$ cat config.mk
export PLATFORM = asap7
export DESIGN_NAME = rx_sync_ctrl
export DESIGN_NICKNAME = d
export VERILOG_FILES = /design/src/rtl/rx_sync_pkg.sv /design/src/rtl/sync_sat_cnt.sv /design/src/rtl/rx_sync_ctrl.sv
export SDC_FILE = /design/constraint.sdc
export NUM_CORES = 1
export LEC_CHECK = 0
export BUFFER_PORTS_ARGS = -buffer_cell BUFx2_ASAP7_75t_R
export CORE_MARGIN = 1
export CORE_UTILIZATION = 36
export CORNER = TC
export CTS_CLUSTER_DIAMETER = 30
export CTS_CLUSTER_SIZE = 40
export DETAILED_ROUTE_END_ITERATION = 16
export PLACE_DENSITY = 0.68
export RECOVER_POWER = 50
export SLEW_MARGIN = 30
export SYNTH_ARGS = -nofsm -noshare
export SYNTH_HDL_FRONTEND = slang
export SYNTH_SLANG_ARGS = --single-unit
$ cat constraint.sdc
# times in ps, capacitances in fF
create_clock -name clk_4f -period 330 [get_ports clk_4f]
set_input_delay 66 -clock clk_4f [delete_from_list [all_inputs] [get_ports clk_4f]]
set_output_delay 66 -clock clk_4f [all_outputs]
set_load 2 [all_outputs]
$ cat src/rtl/rx_sync_pkg.sv
// Shared definitions for the receive-lane word-sync controller: comma code,
// word/counter widths and FSM state encoding.
package rx_sync_pkg;

    localparam int unsigned WORD_W   = 8;
    localparam int unsigned LOSS_W   = 8;
    localparam logic [WORD_W-1:0] COMMA_BC = 8'hBC;

    // 2'b11 is not a legal state; the FSM recovers from it to HUNT.
    typedef enum logic [1:0] {
        ST_HUNT   = 2'b00,
        ST_ALIGN  = 2'b01,
        ST_LOCKED = 2'b10
    } rx_state_e;

    typedef struct packed {
        logic              valid;
        logic [WORD_W-1:0] data;
    } rx_word_t;

    function automatic logic is_comma(input logic [WORD_W-1:0] w);
        return (w == COMMA_BC);
    endfunction

endpackage

$ cat src/rtl/sync_sat_cnt.sv
// Saturating up-counter with synchronous clear; sticks at all-ones.
module sync_sat_cnt #(
    parameter int unsigned WIDTH = 8
) (
    input  logic             i_clk,
    input  logic             i_rst_n,
    input  logic             i_inc,
    input  logic             i_clr,
    output logic [WIDTH-1:0] o_q
);

    logic [WIDTH-1:0] r_q;

    always_ff @(posedge i_clk or negedge i_rst_n) begin
        if (!i_rst_n) begin
            r_q <= '0;
        end else if (i_clr) begin
            r_q <= '0;
        end else if (i_inc && (r_q != {WIDTH{1'b1}})) begin
            r_q <= r_q + WIDTH'(1);
        end
    end

    assign o_q = r_q;

endmodule

$ cat src/rtl/rx_sync_ctrl.sv
// Word-sync controller: hunts for a run of K28.5 commas, forwards payload once
// locked, drops back to hunt on keep-alive gap violations and counts the drops.
module rx_sync_ctrl
    import rx_sync_pkg::*;
#(
    parameter int unsigned BC_LOCK = 4,
    parameter int unsigned MAX_GAP = 16
) (
    input  logic              clk_4f,
    input  logic              reset_L,
    input  logic              enable,
    input  logic [WORD_W-1:0] data_in,
    input  logic              data_in_valid,
    output logic [WORD_W-1:0] data_out,
    output logic              valid_out,
    output logic              locked,
    output logic [1:0]        state_out,
    output logic [LOSS_W-1:0] sync_loss_cnt
);

    localparam int unsigned BC_W  = (BC_LOCK > 1) ? $clog2(BC_LOCK + 1) : 1;
    localparam int unsigned GAP_W = $clog2(MAX_GAP + 1);

    rx_state_e          r_state, w_nxt_state;
    logic [BC_W-1:0]    r_bc_cnt, w_nxt_bc_cnt;
    logic [GAP_W-1:0]   r_gap_cnt, w_nxt_gap_cnt;
    rx_word_t           r_out, w_nxt_out;
    logic               r_locked;
    logic               w_loss_inc;
    logic               w_is_bc;

    assign w_is_bc = is_comma(data_in);

    // State, counters and output registers.
    always_ff @(posedge clk_4f or negedge reset_L) begin
        if (!reset_L) begin
            r_state   <= ST_HUNT;
            r_bc_cnt  <= '0;
            r_gap_cnt <= '0;
            r_out     <= '0;
            r_locked  <= 1'b0;
        end else begin
            r_state   <= w_nxt_state;
            r_bc_cnt  <= w_nxt_bc_cnt;
            r_gap_cnt <= w_nxt_gap_cnt;
            r_out     <= w_nxt_out;
            r_locked  <= (w_nxt_state == ST_LOCKED);
        end
    end

    // Next-state, counter and output decode; enable has priority over data.
    always_comb begin
        w_nxt_state    = r_state;
        w_nxt_bc_cnt   = r_bc_cnt;
        w_nxt_gap_cnt  = r_gap_cnt;
        w_nxt_out      = r_out;
        w_nxt_out.valid = 1'b0;
        w_loss_inc     = 1'b0;

        if (!enable) begin
            w_nxt_state   = ST_HUNT;
            w_nxt_bc_cnt  = '0;
            w_nxt_gap_cnt = '0;
        end else begin
            case (r_state)
                ST_HUNT: begin
                    if (data_in_valid && w_is_bc) begin
                        if (BC_LOCK == 1) begin
                            w_nxt_state   = ST_LOCKED;
                            w_nxt_bc_cnt  = '0;
                            w_nxt_gap_cnt = '0;
                        end else begin
                            w_nxt_state  = ST_ALIGN;
                            w_nxt_bc_cnt = BC_W'(1);
                        end
                    end
                end
                ST_ALIGN: begin
                    if (data_in_valid) begin
                        if (!w_is_bc) begin
                            w_nxt_state  = ST_HUNT;
                            w_nxt_bc_cnt = '0;
                        end else if (r_bc_cnt >= BC_W'(BC_LOCK - 1)) begin
                            w_nxt_state   = ST_LOCKED;
                            w_nxt_bc_cnt  = '0;
                            w_nxt_gap_cnt = '0;
                        end else begin
                            w_nxt_bc_cnt = r_bc_cnt + BC_W'(1);
                        end
                    end
                end
                ST_LOCKED: begin
                    if (data_in_valid) begin
                        if (w_is_bc) begin
                            w_nxt_gap_cnt = '0;
                        end else if (r_gap_cnt < GAP_W'(MAX_GAP)) begin
                            w_nxt_gap_cnt   = r_gap_cnt + GAP_W'(1);
                            w_nxt_out.valid = 1'b1;
                        end else begin
                            w_nxt_state   = ST_HUNT;
                            w_nxt_gap_cnt = '0;
                            w_loss_inc    = 1'b1;
                        end
                    end
                end
                default: begin
                    w_nxt_state   = ST_HUNT;
                    w_nxt_bc_cnt  = '0;
                    w_nxt_gap_cnt = '0;
                end
            endcase

            if (data_in_valid) begin
                w_nxt_out.data = data_in;
            end
        end
    end

    sync_sat_cnt #(
        .WIDTH (LOSS_W)
    ) u_loss_cnt (
        .i_clk   (clk_4f),
        .i_rst_n (reset_L),
        .i_inc   (w_loss_inc),
        .i_clr   (1'b0),
        .o_q     (sync_loss_cnt)
    );

    assign data_out  = r_out.data;
    assign valid_out = r_out.valid;
    assign locked    = r_locked;
    assign state_out = r_state;

endmodule

==> metrics.md <==
| Metric | Value |
|---|---|
| Outcome | `finished clean` |
| Number of synthesized register bits | `26` |
| Endpoint of the lowest-slack register-to-register path | `u_loss_cnt.o_q[6]` |
| Leakage component of the power | `17.7 nW` |
| Total number of vias | `~1.5k` |
| DRT iter0 DRCs | `33` |
| Summed negative setup slack over all endpoints | `0 ps` |
| Hold-fix buffers, CTS | `0` |
| Peak ir drop on the vdd network | `roughly 1.4 mV` |
| Global-route wire length before repair | `around 640 um` |
| DRC violations left | `0` |
| Category of the worst setup path launch point | `flop` |
| Unrepaired setup endpoints after global routing | `no` |
| Combinational family with the most area after synthesis | `simple AND/OR/NAND/NOR gates` |
| Signed area change from the synthesized netlist to the final layout | `25.2%` |
| Hold Crit Class | `input port to asynchronous set/reset pin` |
| Global placement routability congestion | `roughly 0.53` |
| Maximum number of pins on one net before global-route repair | `27` |
| Largest driver fanout on the critical path | `4` |
| DP Wirelength | `between 200 and 300 um` |
| Most common library cell in the layout ignoring fill and taps | `BUFx2` |
| Share of cells above drive strength 1 | `~28%` |
| Insertion delay to the later sink of the worst-skew pair | `roughly 50 ps` |
| Die Area | `approximately 90 um2` |
| Hold violation count in the final report | `0` |
| Endpoint required time on the critical path | `383 ps` |
| PD cells | `5180 nW/um2` |
| Timing startpoint of the critical path | `u_loss_cnt.o_q[2]` |
| Reg2Reg Depth | `5` |
| Library cell contributing the largest single delay on the critical path | `DFFASRHQNx1` |
| Via-to-Cell Ratio | `between 5 and 6` |
| CP dominant cell by count | `OR5x1` |
| Net count, final | `220` |
| Fmax | `approximately 3.4 GHz` |
| Worst slew margin relative to its limit | `between 60% and 70%` |
| Pre-antenna DRT Iters | `2` |
| Clock tree root buffer cell | `BUFx2` |
| Xor/xnor cell area share of the yosys netlist | `between 2 and 3%` |
| Die width | `between 9 and 10 um` |
| Share of the synthesized area in the top cell type | `48.8%` |
| CTS clock-pin slew for the worst setup and hold paths | `around 40 ps` |
| Mean cell area of the mapped netlist | `0.136 um2` |
| Number of setup buffers added after CTS | `0` |
| R2R Path Start | `u_loss_cnt.o_q[2]` |
| Total Wirelength | `389 um` |
| Final core utilization | `roughly 47%` |
| Count of synthesis-stage warnings from yosys | `1` |
| Number of sinks handled by clock tree synthesis | `26` |
| FILL cells | `301` |
| Slew of the pin with the lowest slew margin | `114 ps` |
| Final period utilization | `between 80% and 90%` |
| DR WL/cell | `about 1.5 um` |
| Element type at the critical path end | `flop` |
| Pins over their slew limit | `0` |
| Total global routing overflow | `0` |
| CTS tree | `done` |
| Type of the setup path with the least slack | `flop to flop` |
| Post-synthesis sequential area ratio | `between 40% and 50%` |
| Gates resized, CTS repair | `0` |
| Slowest cell delay on critical path | `about 82 ps` |
| Worst-path cell chain | `OR4x1 > OR5x1 > OR5x1 > OR3x1 > AND2x4` |
| Dominant cell type by area after synthesis | `DFFASRHQNx1` |
| Worst Clk Skew | `approximately 5.2 ps` |
| Maximum level of the CTS H-tree | `1` |
| Top library cells by usage in the layout, fill and taps aside | `BUFx2 (35), INVx1 (31), DFFASRHQNx1 (26), TIEHIx1 (26)` |
| Simple-gate area share of the yosys netlist | `between 20% and 30%` |
| Max-cap viol count | `0` |
| Number of ports placed on the die boundary | `32` |
| Starting Density | `a little under two fifths` |
| Die Height | `~9.5 um` |
| Finish-stage setup viols | `0` |
| Number of global-route vias before repair | `roughly 1.4k` |
| Fraction of the mapped netlist area in adder cells | `0%` |
| Total of buffers placed on input and output ports | `31` |
| Area fraction in compound gates after synthesis | `between 10% and 20%` |
| Maximum count of clock buffers along a single path | `2` |
| Area of the placeable core | `54.3 um2` |
| Reg2Reg Setup Slack | `~37 ps` |
| Number of distinct standard cells referenced by the synthesized netlist | `27` |
| Sequential Area | `approximately 9.9 um2` |
| CP arrival | `346 ps` |
| Synth area leaders | `DFFASRHQNx1 (49%), AND3x1 (6.9%), AO21x1 (6.9%)` |
| Area of the multi-input gates | `approximately 8.4 um2` |
| N_diodes | `0` |
| Final period demand of the worst path | `just under 300 ps` |
| Number of standard-cell rows in the floorplan | `27` |
| GRT Overall Usage | `around 5.6%` |
| Count of nets left with antenna violations after detail routing | `0` |
| Cell area after synthesis | `20.2 um2` |
| Number of instances in the synthesized netlist | `148` |
| Total CTS buffers | `3` |
worst max path at each step:
stage	to	slack [ps]	cells past startpoint
global route	u_loss_cnt.o_q[6]	33	5
finish	u_loss_cnt.o_q[6]	37	5
detailed placement	u_loss_cnt.o_q[6]	38	5
floorplan	u_loss_cnt.o_q[6]	50	5
CTS	u_loss_cnt.o_q[6]	38	5
global placement	u_loss_cnt.o_q[6]	46	5
state kept, by name, indices dropped and copies added, names as in the netlist:
signal and flops:
data_out 8, state_out 1, u_loss_cnt.o_q 8, locked 1, valid_out 1, r_bc_cnt 2, r_gap_cnt 5
layout make-up:
cell class                      instances  area share, %
Timing Repair Buffer                   35           10.3
Tie cell                               26           4.50
Tap cell                               54           6.23
Clock buffer                            3          0.866
Sequential cell                        26           39.0
Inverter                               33           5.83
Multi-Input combinational cell         83           33.3
report_power, final:
part	switching [mW]	internal (mW)	leakage (nW)	total, mW
combinational	0.0160	0.0109	13.3	0.0269
clock	0.0264	0.00957	0.205	0.0359
sequential	0.00134	0.0667	4.21	0.0681
total	0.0437	0.0872	17.7	0.131
Yosys cell counts:
cell	n
AND2x2	5
INVx2	2
OAI21x1	2
AO32x1	2
NOR2x1	4
OA211x2	2
TIEHIx1	1
AO21x1	16
DFFASRHQNx1	26
AND4x1	2
XNOR2x1	2
AOI21x1	6
INVx1	31
OR4x1	1
OR3x1	5
OA22x2	1
AND5x1	1
AND3x1	16
OA21x2	3
XNOR2x2	1
AND5x2	1
AND2x4	1
OR5x1	4
BUFx3	2
BUFx2	3
NAND2x1	5
OR2x2	3
per-stage QoR:
step	power, mW	worst slack [ps]	cell area (um2)	hold WS, ps	instances
6_report	0.131	37.1	25.3	26.1	260
5_1_grt	0.137	33.2	25.3	26.2	260
4_1_cts	0.133	37.8	25.3	26.5	260
3_5_place_dp	0.0976	37.9	25.1	59.3	257
3_3_place_gp	0.0975	46.0	25.1	59.5	257
2_1_floorplan	0.0865	49.5	21.3	44.8	173
worst max-delay path: cells and delay by family (launching register included):
kind          cells  cell delay [ps]
simple gates      5              214
flops             1               82
routing by layer:
metal  wire length [um]  track usage [%]  share of wire, %
M7                    0                0                 0
M6                    0                0                 0
M5                   19             2.83               4.9
M4                   29             1.47               7.5
M3                  187             10.9                48
M2                  152             12.1                39
logic make-up after synthesis:
kind of cell,Yosys count
AO/OA/AOI/OAI,32
XOR/XNOR,3
buffers and inverters,38
flip-flops,26
other,1
AND/OR/NAND/NOR,48
(Power assumes the default switching activity.)
